## src/rtl/csat_exhaustive_sequencer_if.sv

```systemverilog
// Handshake/result bundle between the exhaustive CSAT sequencer and its environment.
interface csat_exhaustive_sequencer_if #(
  parameter int unsigned N_IN = 13
);
  logic            start_i;
  logic            abort_i;
  logic            sat_i;
  logic [N_IN-1:0] assign_o;
  logic            busy_o;
  logic            done_o;
  logic            found_o;
  logic [N_IN-1:0] solution_o;
  logic [N_IN:0]   checked_o;

  // Environment side: drives control and the benchmark 'sat' result.
  modport master (
    output start_i, abort_i, sat_i,
    input  assign_o, busy_o, done_o, found_o, solution_o, checked_o
  );

  // Sequencer side.
  modport slave (
    input  start_i, abort_i, sat_i,
    output assign_o, busy_o, done_o, found_o, solution_o, checked_o
  );
endinterface

```

## src/rtl/csat_exhaustive_sequencer.sv

```systemverilog
// Brute-force CSAT controller: walks every input assignment, one per clock, and
// stops on the first satisfying one or reports UNSAT after the last.
module csat_exhaustive_sequencer #(
  parameter int unsigned N_IN        = 13,
  parameter int unsigned SAT_LATENCY = 0
) (
  input  logic                        clk,
  input  logic                        rst_n,
  csat_exhaustive_sequencer_if.slave  bus
);
  localparam int unsigned     CW         = N_IN + 1;
  localparam logic [N_IN-1:0] ASSIGN_MAX = {N_IN{1'b1}};

  typedef enum logic [1:0] {
    S_IDLE  = 2'd0,
    S_RUN   = 2'd1,
    S_DRAIN = 2'd2,
    S_DONE  = 2'd3
  } state_e;

  state_e          state_q, state_d;
  logic [N_IN-1:0] assign_q, assign_d;
  logic [N_IN-1:0] solution_q, solution_d;
  logic [CW-1:0]   checked_q, checked_d;
  logic            found_q, found_d;
  logic            busy_q, busy_d;
  logic            done_q, done_d;

  logic            busy_c;
  logic            abort_c;
  logic            issue_c;
  logic            tag_valid_c;
  logic [N_IN-1:0] tag_c;
  logic            hit_c;
  logic            last_c;
  logic            flush_c;

  assign busy_c  = (state_q == S_RUN) || (state_q == S_DRAIN);
  assign abort_c = busy_c && bus.abort_i;
  assign issue_c = (state_q == S_RUN);
  assign hit_c   = busy_c && tag_valid_c && bus.sat_i;
  // The final assignment reaching the evaluation point ends a drain.
  assign last_c  = tag_valid_c && (tag_c == ASSIGN_MAX);
  assign flush_c = hit_c || abort_c;

  // Tag pipeline aligning each issued assignment with the sat_i it produces.
  if (SAT_LATENCY == 0) begin : g_no_pipe
    assign tag_valid_c = issue_c;
    assign tag_c       = assign_q;
  end else begin : g_pipe
    logic [SAT_LATENCY-1:0] vld_q, vld_d;
    logic [N_IN-1:0]        tag_q [SAT_LATENCY];
    logic [N_IN-1:0]        tag_d [SAT_LATENCY];

    // Shift in the current issue; a hit or abort discards everything in flight.
    always_comb begin
      vld_d    = '0;
      tag_d    = tag_q;
      vld_d[0] = issue_c && !flush_c;
      tag_d[0] = assign_q;
      for (int i = 1; i < int'(SAT_LATENCY); i++) begin
        vld_d[i] = vld_q[i-1] && !flush_c;
        tag_d[i] = tag_q[i-1];
      end
    end

    // Tag pipeline registers.
    always_ff @(posedge clk or negedge rst_n) begin
      if (!rst_n) begin
        vld_q <= '0;
        for (int i = 0; i < int'(SAT_LATENCY); i++) tag_q[i] <= '0;
      end else begin
        vld_q <= vld_d;
        tag_q <= tag_d;
      end
    end

    assign tag_valid_c = vld_q[SAT_LATENCY-1];
    assign tag_c       = tag_q[SAT_LATENCY-1];
  end

  // State register.
  always_ff @(posedge clk or negedge rst_n) begin
    if (!rst_n) state_q <= S_IDLE;
    else        state_q <= state_d;
  end

  // Next-state logic: abort beats hit, hit beats exhaustion.
  always_comb begin
    state_d = state_q;
    unique case (state_q)
      S_IDLE, S_DONE: begin
        if (bus.abort_i)      state_d = S_IDLE;
        else if (bus.start_i) state_d = S_RUN;
      end
      S_RUN: begin
        if (bus.abort_i)                state_d = S_IDLE;
        else if (hit_c)                 state_d = S_DONE;
        else if (assign_q == ASSIGN_MAX)
          state_d = (SAT_LATENCY == 0) ? S_DONE : S_DRAIN;
      end
      S_DRAIN: begin
        if (bus.abort_i)           state_d = S_IDLE;
        else if (hit_c || last_c)  state_d = S_DONE;
      end
      default: state_d = S_IDLE;
    endcase
  end

  // Output/datapath next values; all results are registered.
  always_comb begin
    assign_d   = assign_q;
    solution_d = solution_q;
    checked_d  = checked_q;
    found_d    = found_q;
    busy_d     = (state_d == S_RUN) || (state_d == S_DRAIN);
    done_d     = (state_d == S_DONE);
    unique case (state_q)
      S_IDLE, S_DONE: begin
        if (bus.abort_i) begin
          found_d = 1'b0;
        end else if (bus.start_i) begin
          assign_d   = '0;
          checked_d  = '0;
          found_d    = 1'b0;
          solution_d = '0;
        end
      end
      S_RUN, S_DRAIN: begin
        if (bus.abort_i) begin
          found_d = 1'b0;
        end else begin
          if (tag_valid_c) checked_d = checked_q + CW'(1);
          if (hit_c) begin
            solution_d = tag_c;
            found_d    = 1'b1;
          end else if ((state_q == S_RUN) && (assign_q != ASSIGN_MAX)) begin
            assign_d = assign_q + N_IN'(1);
          end
        end
      end
      default: ;
    endcase
  end

  // Output/datapath registers.
  always_ff @(posedge clk or negedge rst_n) begin
    if (!rst_n) begin
      assign_q   <= '0;
      solution_q <= '0;
      checked_q  <= '0;
      found_q    <= 1'b0;
      busy_q     <= 1'b0;
      done_q     <= 1'b0;
    end else begin
      assign_q   <= assign_d;
      solution_q <= solution_d;
      checked_q  <= checked_d;
      found_q    <= found_d;
      busy_q     <= busy_d;
      done_q     <= done_d;
    end
  end

  assign bus.assign_o   = assign_q;
  assign bus.solution_o = solution_q;
  assign bus.checked_o  = checked_q;
  assign bus.found_o    = found_q;
  assign bus.busy_o     = busy_q;
  assign bus.done_o     = done_q;
endmodule

```

## src/flat_wrapper.sv

```systemverilog
// flat-port wrapper written by rule: the top's interface ports become plain ports
module csat_exhaustive_sequencer_flat 
#(
  parameter int unsigned N_IN        = 13,
  parameter int unsigned SAT_LATENCY = 0
)
  (clk, rst_n, bus_start_i, bus_abort_i, bus_sat_i, bus_assign_o, bus_busy_o, bus_done_o, bus_found_o, bus_solution_o, bus_checked_o);
  csat_exhaustive_sequencer_if #(.N_IN(N_IN)) bus_i ();
  input  logic clk;
  input  logic rst_n;
  input wire logic [$bits(bus_i.start_i)-1:0] bus_start_i;
  input wire logic [$bits(bus_i.abort_i)-1:0] bus_abort_i;
  input wire logic [$bits(bus_i.sat_i)-1:0] bus_sat_i;
  output wire logic [$bits(bus_i.assign_o)-1:0] bus_assign_o;
  output wire logic [$bits(bus_i.busy_o)-1:0] bus_busy_o;
  output wire logic [$bits(bus_i.done_o)-1:0] bus_done_o;
  output wire logic [$bits(bus_i.found_o)-1:0] bus_found_o;
  output wire logic [$bits(bus_i.solution_o)-1:0] bus_solution_o;
  output wire logic [$bits(bus_i.checked_o)-1:0] bus_checked_o;
  assign bus_i.start_i = bus_start_i;
  assign bus_i.abort_i = bus_abort_i;
  assign bus_i.sat_i = bus_sat_i;
  assign bus_assign_o = bus_i.assign_o;
  assign bus_busy_o = bus_i.busy_o;
  assign bus_done_o = bus_i.done_o;
  assign bus_found_o = bus_i.found_o;
  assign bus_solution_o = bus_i.solution_o;
  assign bus_checked_o = bus_i.checked_o;
  csat_exhaustive_sequencer #(.N_IN(N_IN), .SAT_LATENCY(SAT_LATENCY)) u_core (.clk(clk), .rst_n(rst_n), .bus(bus_i));
endmodule
```

## config.mk

```make
export PLATFORM = asap7
export DESIGN_NAME = csat_exhaustive_sequencer_flat
export DESIGN_NICKNAME = d
export VERILOG_FILES = /design/src/rtl/csat_exhaustive_sequencer_if.sv /design/src/rtl/csat_exhaustive_sequencer.sv /design/src/flat_wrapper.sv
export SDC_FILE = /design/constraint.sdc
export NUM_CORES = 1
export LEC_CHECK = 0
export ABC_CLOCK_PERIOD_IN_PS = 460
export BUFFER_PORTS_ARGS = -buffer_cell BUFx2_ASAP7_75t_R
export CORE_MARGIN = 1
export CORE_UTILIZATION = 32
export CORNER = BC
export CTS_BUF_LIST = BUFx2_ASAP7_75t_R BUFx4_ASAP7_75t_R BUFx8_ASAP7_75t_R
export DETAILED_ROUTE_END_ITERATION = 7
export PLACE_DENSITY = 0.54
export SYNTH_ARGS = -nofsm -noshare
export SYNTH_HDL_FRONTEND = slang
export SYNTH_SLANG_ARGS = --single-unit
```

## constraint.sdc

```tcl
# times in ps, capacitances in fF
create_clock -name clk -period 460 [get_ports clk]
set_clock_uncertainty 10 [all_clocks]
set_input_delay 23 -clock clk [delete_from_list [all_inputs] [get_ports clk]]
set_output_delay 23 -clock clk [all_outputs]
set_load 3 [all_outputs]
```

==> flow_summary_export.csv, run 1 <==
group,metric,value,unit
timing,finalCriticalPeriod,279,ps
cells_and_area,diodes,0,
yosys,ys_types,33,
timing,tightest_slew,149,ps
timing,max_freq,3.59,GHz
yosys,synth_xor_area_share,2.30,%
global_routing,grtUsageTotal,5.59,%
detailed_routing,vias_per_cell,6.08,
yosys,synth_fa_ha_area_share,0,%
critical_path,critPathCaptureType,"flip-flop",
global_routing,grt_pass1_wl,1100,um
placement,placement.cell_area,41.2,um2
floorplanning,boundaryPins,48,
power_and_ir_drop,p_leak,17.8,nW
power_and_ir_drop,switching_share,42.3,%
clock_network,clockBufferDepth,2,
power_and_ir_drop,powerDensity,6510,nW/um2
yosys,ys_ff_latch,45,
timing,worst_slack,181,ps
clock_network,cts_buffers,5,
power_and_ir_drop,power_frac_comb,29.3,%
placement,dpl_worst_slack,188,ps
cells_and_area,layout_commonest_cell,"BUFx2",
critical_path,reg2reg_depth,5,
critical_path,r2r_end,"u_core.bus.assign_o[1]",
global_routing,grt-ovfl-total,0,
timing,relSlewSlack,53.5,%
floorplanning,rows,38,
critical_path,critPathMaxFanout,10,
detailed_routing,ant_nets,0,
yosys,syn_inst,242,
yosys,async_reset_ff_share,100,%
yosys,syn_avg_cell_area,0.144,um2
outcome,status,"finished, final reports clean",
timing,hold_violations,0,
power_and_ir_drop,p_seq_share,46.1,%
detailed_routing,drt_iter0_drc,53,
detailed_routing,first_pass_iters,4,
power_and_ir_drop,p_clk_share,24.6,%
clock_network,worstSkewPairLatency,41,ps
floorplanning,die_x,12.4,um
yosys,synth_compound_area_share,20.0,%
timing,min_period_over_period,60.6,%
cells_and_area,n_fill_cell,587,
yosys,synth_simple_gate_area_share,19.1,%
min_path,hold_path_class,"primary input to flip-flop",
floorplanning,core_area,106,um2
timing,setup-violations-final,0,
critical_path,worstSetupPathType,"flip-flop to flip-flop",
critical_path,startpoint_type,"flip-flop",
yosys,synthFlopType,"DFFASRHQNx1",
cells_and_area,final_cell_mix,"BUFx2, INVx1, DFFASRHQNx1, TIEHIx1, OAI22x1",
detailed_routing,wire_per_inst,1.68,um
min_path,whs_path_depth,4,
critical_path,critical_path_arrival,297,ps
timing,rsz0062_at_grt,"no",
cells_and_area,fin_nets,334,
timing,final_max_slew_viol_count,0,
timing,fin_setup_tns,0,ps
global_routing,grt_max_degree,46,
detailed_routing,totalWireLength,684,um
critical_path,r2r_start,"u_core.bus.assign_o[0]",
yosys,ys_seq_area_share,49.0,%
critical_path,max_stage_delay,62,ps
placement,io_buffers,47,
yosys,synth_top_area_share,49.0,%
critical_path,rrSetupSlack,181,ps
yosys,synth.area.top_cells,"DFFASRHQNx1, INVx1, OAI22x1",
cells_and_area,fin_util,39.5,%
cells_and_area,seq_area,17.1,um2
floorplanning,initial_core_util,32.8,%
power_and_ir_drop,p_int,158,uW
critical_path,crit_required,478,ps
clock_network,cts-resized-gates,0,
clock_network,cts_root_buf,"BUFx2",
flow_run,cap_violations,0,
clock_network,cts.clk_slew.worst_paths,30,ps
floorplanning,dieHeight,12.4,um
critical_path,cp_num_buf_inv,0,
critical_path,critical_path.slowest_cell,"DFFASRHQNx1",
clock_network,cts_tree,"done",
yosys,ys.warnings.count,1,
yosys,synth_comb_area_leader,"compound AO/OA/AOI/OAI gates",
yosys,synth_area,34.8,um2
critical_path,critPathTopFamily,"simple AND/OR/NAND/NOR gates",
critical_path,cp_cell_sequence,"OR3x1 > OR4x2 > AO32x1 > OA211x2 > NOR2x2",
placement,dp_hpwl,491,um
power_and_ir_drop,power_switching,116,uW
cells_and_area,finalInstanceArea,42.1,um2
detailed_routing,drc,0,
yosys,yosys.area.top_type,"DFFASRHQNx1",
cells_and_area,multi_input_area,14.4,um2
placement,routabilityCongestion,0.519,
global_routing,first_global_vias,2255,
cells_and_area,area_delta_synth_final,20.7,%
power_and_ir_drop,ir_drop,0.00146,V
min_path,min_to,"u_core.bus.found_o",
cells_and_area,layout-drive-gt1-share,27.3,%
floorplanning,die-area,155,um2
min_path,hp-start,"bus_start_i",
clock_network,clkSinkCount,45,
clock_network,cts.htree.levels,2,
detailed_routing,vias,2470,
[power by group through the flow]
stage,combinational [mW],clock [mW],sequential [mW]
after floorplan,0.0648,0,0.124
after global placement,0.0801,0,0.129
after detailed placement,0.0802,0,0.129
after CTS,0.0813,0.0691,0.126
final,0.0801,0.0674,0.126
after global routing,0.0847,0.0723,0.128
[worst register-to-register path, stage delays in order (launching register included)]
cell and delay [ps]:
DFFASRHQNx1 62, OR3x1 47, OR4x2 48, AO32x1 48, OA211x2 44, NOR2x2 8
[state kept, by name (all words and copies together) (netlist names)]
signal and count:
u_core.bus.done_o 1, u_core.state_q 2, u_core.bus.solution_o 13, u_core.bus.busy_o 1
u_core.bus.checked_o 14, u_core.bus.found_o 1, u_core.bus.assign_o 13
[through the flow]
stage          total power, mW  hold WS [ps]  cells
6_report                 0.274          2.95    406
5_1_grt                  0.285          1.76    406
4_1_cts                  0.277          2.13    406
3_5_place_dp             0.210          29.0    394
3_3_place_gp             0.209          28.7    394
2_1_floorplan            0.189         -3.90    286
[cell usage after synthesis, drive strengths merged (3+ instances only)]
cell and n:
DFFASRHQN 45, OAI22 14, AOI21 5, NOR2 7, OR3 13, OR4 10, AO21 9, AND2 7
OA21 5, OR5 4, INV 49, NAND2 8, AND3 11, OR2 6, OAI21 13, AO32 3
OA211 3, XNOR2 4, BUF 15
[per-layer routing]
metal	wire, um	share of wire (%)	vias up	GRT usage (%)
M6	0	0	0	0
M4	44	6.4	33	1.71
M3	328	48	98	10.9
M2	281	41	1400	12.9
M1	-	-	939	-
M5	30	4.4	0	2.07
M7	0	0	-	0
[area by class of cell]
class | instances | area share [%]
clock buffers | 6 | 1.04
clock inverters | 2 | 0.277
repair buffers | 51 | 8.84
tie cells | 45 | 4.68
well taps | 76 | 5.27
flip-flops and latches | 45 | 40.6
multi-input cells | 132 | 34.2
inverters | 49 | 5.10
[logic make-up (layout without fill, tap and decap cells)]
group	count (synthesis)	after routing
DFF	45	45
xor gates and xnor gates	5	5
and+or+nand+nor	70	70
AOI/OAI and AO/OA	57	57
other	1	45
buffers and inverters	64	108
[worst max-delay path by stage]
stage / depth (start not counted) / to / startpoint
3_3_place_gp: 5 / u_core.bus.assign_o[1] / u_core.bus.assign_o[0]
6_report: 5 / u_core.bus.assign_o[1] / u_core.bus.assign_o[0]
4_1_cts: 5 / u_core.bus.assign_o[1] / u_core.bus.assign_o[0]
3_5_place_dp: 5 / u_core.bus.assign_o[1] / u_core.bus.assign_o[0]
5_1_grt: 5 / u_core.bus.assign_o[1] / u_core.bus.assign_o[0]
2_1_floorplan: 7 / u_core.bus.assign_o[1] / u_core.bus.assign_o[0]
[what timing repair did]
action / 4_1_cts / 5_1_grt
hold buffers: 4 / 0
setup buffers: 0 / 0
endpoints found under the hold margin: 17 / 0
(Power assumes the default switching activity.)
==> run 2: changes to the inputs <==
Settings changed: ABC_CLOCK_PERIOD_IN_PS 460 to 230, PLACE_DENSITY 0.54 to 0.56.
Clock period 460 ps to 230 ps, I/O delays scaled along.
==> run 2 against run 1 <==
  * Fmax rose by 25%
  * Wire length rose by 6.7%
  * Combinational power rose to 2.7 times the previous value
  * Core utilization rose by 3.2 points
  * Largest cell class unchanged
  * Highest routed layer unchanged
==> flow_summary_export.csv, run 2 (same netlist as run 1, synthesis figures left out) <==
group,metric,value,unit
timing,fin_setup_tns,0,ps
clock_network,cts.clk_slew.worst_paths,32,ps
cells_and_area,layout_commonest_cell,"BUFx2",
power_and_ir_drop,p_seq_share,40.1,%
timing,worst_slack,6.78,ps
floorplanning,die-area,155,um2
critical_path,critical_path.slowest_cell,"DFFASRHQNx1",
placement,routabilityCongestion,0.533,
critical_path,r2r_start,"u_core.bus.assign_o[6]",
outcome,status,"finished, final reports clean",
critical_path,crit_required,249,ps
timing,min_period_over_period,97.1,%
timing,relSlewSlack,66.7,%
floorplanning,core_area,106,um2
placement,dpl_worst_slack,9.20,ps
detailed_routing,first_pass_iters,4,
cells_and_area,n_fill_cell,602,
clock_network,cts_tree,"done",
clock_network,clkSinkCount,45,
cells_and_area,final_cell_mix,"BUFx2, INVx1, DFFASRHQNx1, TIEHIx1, BUFx3",
global_routing,first_global_vias,2454,
timing,hold_ws,3.99,ps
clock_network,cts_root_buf,"BUFx2",
critical_path,rrSetupSlack,7,ps
timing,tightest_slew,107,ps
clock_network,clockBufferDepth,2,
placement,io_buffers,47,
timing,hold_violations,0,
timing,setup-violations-final,0,
floorplanning,dieHeight,12.4,um
critical_path,worstSetupPathType,"flip-flop to flip-flop",
power_and_ir_drop,p_clk_share,23.4,%
detailed_routing,ant_nets,0,
critical_path,critPathCaptureType,"flip-flop",
power_and_ir_drop,ir_drop,0.00375,V
cells_and_area,area_delta_synth_final,30.5,%
cells_and_area,multi_input_area,14.4,um2
placement,dp.cells,425,
critical_path,startpoint_type,"flip-flop",
global_routing,grtUsageTotal,5.91,%
critical_path,critical_path_arrival,242,ps
global_routing,grt_max_degree,29,
cells_and_area,layout-drive-gt1-share,35.4,%
detailed_routing,drt-m2-wl,288,um
detailed_routing,wl_m3,364,um
power_and_ir_drop,p_int,341,uW
detailed_routing,wire_per_inst,1.64,um
placement,placement.cell_area,43.9,um2
critical_path,r2r_end,"u_core.bus.assign_o[4]",
detailed_routing,vias,2608,
power_and_ir_drop,switching_share,41.6,%
power_and_ir_drop,p_leak,22.2,nW
detailed_routing,routed-wl-m4,46,um
min_path,hold_path_class,"primary input to async pin",
detailed_routing,totalWireLength,730,um
critical_path,reg2reg_depth,6,
placement,dp_hpwl,532,um
critical_path,critPathMaxFanout,5,
cells_and_area,largest_register_ff_count,14,
floorplanning,initial_core_util,32.8,%
power_and_ir_drop,power_switching,243,uW
power_and_ir_drop,powerDensity,12800,nW/um2
floorplanning,die_x,12.4,um
critical_path,worstSetupEndpoint,"u_core.bus.assign_o[4]",
timing,max_freq,4.48,GHz
clock_network,worstSkewPairLatency,42,ps
cells_and_area,diodes,0,
cells_and_area,fin_nets,374,
cells_and_area,seq_area,17.1,um2
flow_run,cap_violations,0,
cells_and_area,finalInstanceArea,45.5,um2
clock_network,cts_buffers,5,
timing,rsz0062_at_grt,"no",
global_routing,grt_pass1_wl,1170,um
critical_path,cp_cell_sequence,"OR5x1 > OR4x2 > AO32x2 > BUFx3 > AO21x1 > NAND2x1",
detailed_routing,drc,0,
power_and_ir_drop,power_frac_comb,36.5,%
global_routing,grt-ovfl-total,0,
detailed_routing,vias_per_cell,5.85,
timing,final_max_slew_viol_count,0,
floorplanning,boundaryPins,48,
floorplanning,rows,38,
critical_path,max_stage_delay,46,ps
detailed_routing,drt_iter0_drc,44,
critical_path,setup.worst_path.start,"u_core.bus.assign_o[6]",
cells_and_area,final_cells,446,
timing,finalCriticalPeriod,223,ps
clock_network,cts.htree.levels,2,
-- run 2: what timing repair did --
action                                 in CTS  in global routing
endpoints found under the hold margin      51                  1
hold buffers                               10                  1
setup buffers                               0                  2
resized for setup                           0                  1
setup endpoints to repair                   0                  4
-- run 2: worst min-delay path by stage --
stage / startpoint / endpoint / slack (ps) / cells past startpoint
floorplan: rst_n / u_core.bus.assign_o[0] / -15 / 0
detailed placement: bus_abort_i / u_core.bus.busy_o / 19 / 2
CTS: bus_abort_i / u_core.bus.found_o / 0.6 / 5
global route: bus_sat_i / u_core.bus.assign_o[6] / 3 / 4
global placement: bus_abort_i / u_core.bus.busy_o / 19 / 2
finish: rst_n / u_core.bus.checked_o[1] / 4 / 4
-- run 2: final cells by class --
type / instances / share of cell area [%]
clock buffer: 5 / 0.801
tap: 76 / 4.87
multi-input combinational: 132 / 31.7
timing repair buffer: 91 / 15.6
clock inverter: 3 / 0.449
inverter: 49 / 4.71
sequential: 45 / 37.5
tie: 45 / 4.33
-- run 2: layer usage --
layer  vias to the layer above  part of all wire, %  global-route usage [%]
M6                           0                    0                       0
M2                        1458                   39                    13.6
M5                           0                  4.1                    2.15
M4                          33                  6.3                    1.63
M7                           -                    0                       0
M1                        1019                    -                       -
M3                          98                   50                    11.6
-- run 2: per-stage QoR --
stage	util, %	power, mW
floorplan	-	0.379
global placement	41.3	0.447
detailed placement	41.3	0.449
CTS	42.5	0.589
global route	42.8	0.610
finish	42.8	0.584
-- run 2: power by group through the flow --
stage               combinational, mW  sequential, mW  clock, mW
global placement                0.207           0.240          0
detailed placement              0.208           0.240          0
CTS                             0.213           0.234      0.142
floorplan                       0.130           0.249          0
global route                    0.225           0.236      0.149
finish                          0.213           0.234      0.137
-- run 2: worst max-delay path, delay by kind of cell (launching register included) --
kind | cells | cell delay [ps]
compound gates | 2 | 51
buf+inv | 1 | 19
flops | 1 | 46
simple gates | 3 | 83
==> run 3: changes to the inputs <==
Settings changed: ABC_AREA set to 1.
==> run 3 against run 2 <==
  * The flow now finishes with violations (hold timing)
  * Core utilization fell by 2.8 points
  * Synthesized cell count up 18%
  * Critical path depth rose by 1
  * Via count is 1.5% higher
  * Sequential power fell by 6%
  * First-iteration DRC count decreased by 64%
  * Total power shrank 2.5%
  * Global-route usage fell by 0.26 points
  * Cell area grew 3.5%
  * Sequential share of layout area shrank 1.3 points
  * Count of clock-buffer cells in the layout grew 2
  * Sequential cell count is the same
  * Critical path type unchanged
  * Highest routed layer unchanged
==> flow_summary_export.csv, run 3 <==
group,metric,value,unit
outcome,status,"complete, but fails checks",
outcome,failed_checks,"hold timing",
clock_network,clkSinkCount,45,
yosys,synthFlopType,"DFFASRHQNx1",
cells_and_area,layout_commonest_cell,"INVx1",
clock_network,cts_tree,"done",
min_path,hold_path_class,"primary input to async pin",
floorplanning,initial_core_util,32.7,%
yosys,synth_top_area_share,44.3,%
timing,finalCriticalPeriod,213,ps
placement,dp_hpwl,577,um
critical_path,worstSetupPathType,"flip-flop to flip-flop",
critical_path,critPathMaxFanout,13,
yosys,ys_types,27,
yosys,synth_area,38.5,um2
clock_network,worstSkewPairLatency,43,ps
critical_path,crit_required,249,ps
placement,routabilityCongestion,0.508,
cells_and_area,final_cell_mix,"INVx1, BUFx2, DFFASRHQNx1, TIEHIx1",
yosys,yosys.area.top_type,"DFFASRHQNx1",
detailed_routing,wl_m3,379,um
global_routing,grt_pass1_wl,1230,um
power_and_ir_drop,power.total,569,uW
critical_path,critical_path_arrival,231,ps
detailed_routing,drt_iter0_drc,16,
detailed_routing,routed-wl-m4,55,um
yosys,ys_ff_latch,45,
clock_network,cts_root_buf,"BUFx4",
timing,hold_ws,-2.41,ps
detailed_routing,vias_per_cell,5.67,
timing,setup-violations-final,0,
detailed_routing,first_pass_iters,4,
global_routing,grt-ovfl-total,0,
critical_path,startpoint_type,"flip-flop",
timing,relSlewSlack,53.1,%
cells_and_area,fin_nets,391,
detailed_routing,wire_per_inst,1.59,um
timing,min_period_over_period,92.4,%
clock_network,cts.htree.levels,2,
placement,io_buffers,47,
global_routing,grt_max_degree,46,
floorplanning,core_area,118,um2
floorplanning,rows,40,
power_and_ir_drop,ir_drop,0.00635,V
clock_network,clockBufferDepth,2,
timing,rsz0062_at_grt,"no",
cells_and_area,largest_register_ff_count,14,
detailed_routing,totalWireLength,744,um
yosys,syn_inst,285,
yosys,yosysMostFrequentCell,"INVx1",
timing,final_max_slew_viol_count,0,
floorplanning,die_x,13.0,um
cells_and_area,final_cells,467,
cells_and_area,area_delta_synth_final,22.3,%
cells_and_area,layout-drive-gt1-share,25.1,%
yosys,ys.warnings.count,1,
power_and_ir_drop,powerDensity,12100,nW/um2
clock_network,cts.clk_slew.worst_paths,19,ps
clock_network,cts_buffers,5,
floorplanning,die-area,168,um2
flow_run,cap_violations,0,
global_routing,first_global_vias,2662,
power_and_ir_drop,p_leak,21.8,nW
timing,hold_violations,5,
detailed_routing,vias,2647,
timing,fin_setup_tns,0,ps
yosys,async_reset_ff_share,100,%
yosys,ys_seq_area_share,44.3,%
timing,tightest_slew,150,ps
global_routing,grtUsageTotal,5.65,%
clock_network,post-cts-setup-buffers,0,
cells_and_area,diodes,0,
floorplanning,dieHeight,13.0,um
yosys,synth.area.top_cells,"DFFASRHQNx1, OAI21x1, NOR2x1",
yosys,syn_avg_cell_area,0.135,um2
floorplanning,boundaryPins,48,
critical_path,rrSetupSlack,17,ps
yosys,synthTopCellsByCount,"INVx1, DFFASRHQNx1, NOR2x1, OAI21x1, NAND2x1",
detailed_routing,ant_nets,0,
placement,dp.cells,454,
detailed_routing,drc,0,
timing,max_freq,4.71,GHz
detailed_routing,drt-m2-wl,293,um
critical_path,critPathCaptureType,"flip-flop",
[run 3: cell types whose count changed in the layout (fill, tap and decap cells not counted), sizes merged, moves of 6 or more]
| cell | change |
|---|---|
| NOR2 | +31 |
| INV | +10 |
| OR4 | -9 |
| OR2 | -6 |
| AO21 | +9 |
| AO22 | +12 |
| OR3 | -11 |
| OAI21 | +22 |
| OAI22 | -14 |
| NAND2 | +26 |
| BUF | -32 |
| AND3 | -8 |
[run 3: timing repair]
| item | 4_1_cts | 5_1_grt |
|---|---|---|
| gates resized for setup | 0 | 0 |
| hold endpoints to repair | 51 | 0 |
| hold buffers | 5 | 0 |
[run 3: logic make-up (layout without fill, tap and decap cells)]
family	after synthesis	after routing	synth area share, %
and+or+nand+nor	94	94	23.6
AOI/OAI and AO/OA	75	75	21.7
buffers and inverters	68	126	9.43
DFF	45	45	44.3
xor gates and xnor gates	2	2	0.833
other	1	45	0.114
[run 3: path summary, 6_finish.rpt]
path,from,end,depth (start not counted)
setup / recovery,u_core.bus.assign_o[0],u_core.bus.assign_o[4],7
hold / removal,rst_n,u_core.bus.checked_o[2],2
setup reg to reg,u_core.bus.assign_o[0],u_core.bus.assign_o[4],7
hold reg to reg,u_core.bus.solution_o[1],u_core.bus.solution_o[1],2
max in group asynchronous,rst_n,u_core.bus.solution_o[2],2
min in group clk,bus_start_i,u_core.state_q[0],5
[run 3: final cells by class]
class                   count  area [um2]
repair buffers             57        4.23
clock buffers               7       0.860
clock inverters             1      0.0583
flip-flops and latches     45        17.1
tie cells                  45        1.97
fillers                   632        70.7
well taps                  80        2.33
inverters                  61        2.80
multi-input cells         171        17.8
[run 3: critical path, stage by stage, from the launching register on]
cell and delay, ps:
DFFASRHQNx1 57, NOR2x2 21, AND2x2 21, NAND2x1 15, OAI21x1 10, AOI21x1 16, NAND2x2 28, OAI21x1 16
[run 3: through the flow]
stage	hold WS [ps]	util, %	instance area [um2]	setup WS, ps
after floorplan	-15.4	-	40.4	25.9
after global placement	27.9	38.9	45.8	21.6
after detailed placement	28.5	38.9	45.8	20.1
after CTS	1.21	40.0	47.1	17.1
after global routing	2.90	40.0	47.1	8.27
final	-2.41	40.0	47.1	17.5
[run 3: routing by layer]
layer	vias up	GRT usage (%)	share of wire, %
M6	0	0	0
M5	0	1.11	2.2
M4	28	1.96	7.4
M3	111	12.2	51
M2	1462	12.2	39
M7	-	0	0
M1	1046	-	-
[run 3: where the power goes]
| part | internal (mW) | total, mW | switching [mW] |
|---|---|---|---|
| combinational | 0.0570 | 0.160 | 0.103 |
| sequential | 0.200 | 0.219 | 0.0188 |
| clock | 0.0927 | 0.190 | 0.0973 |
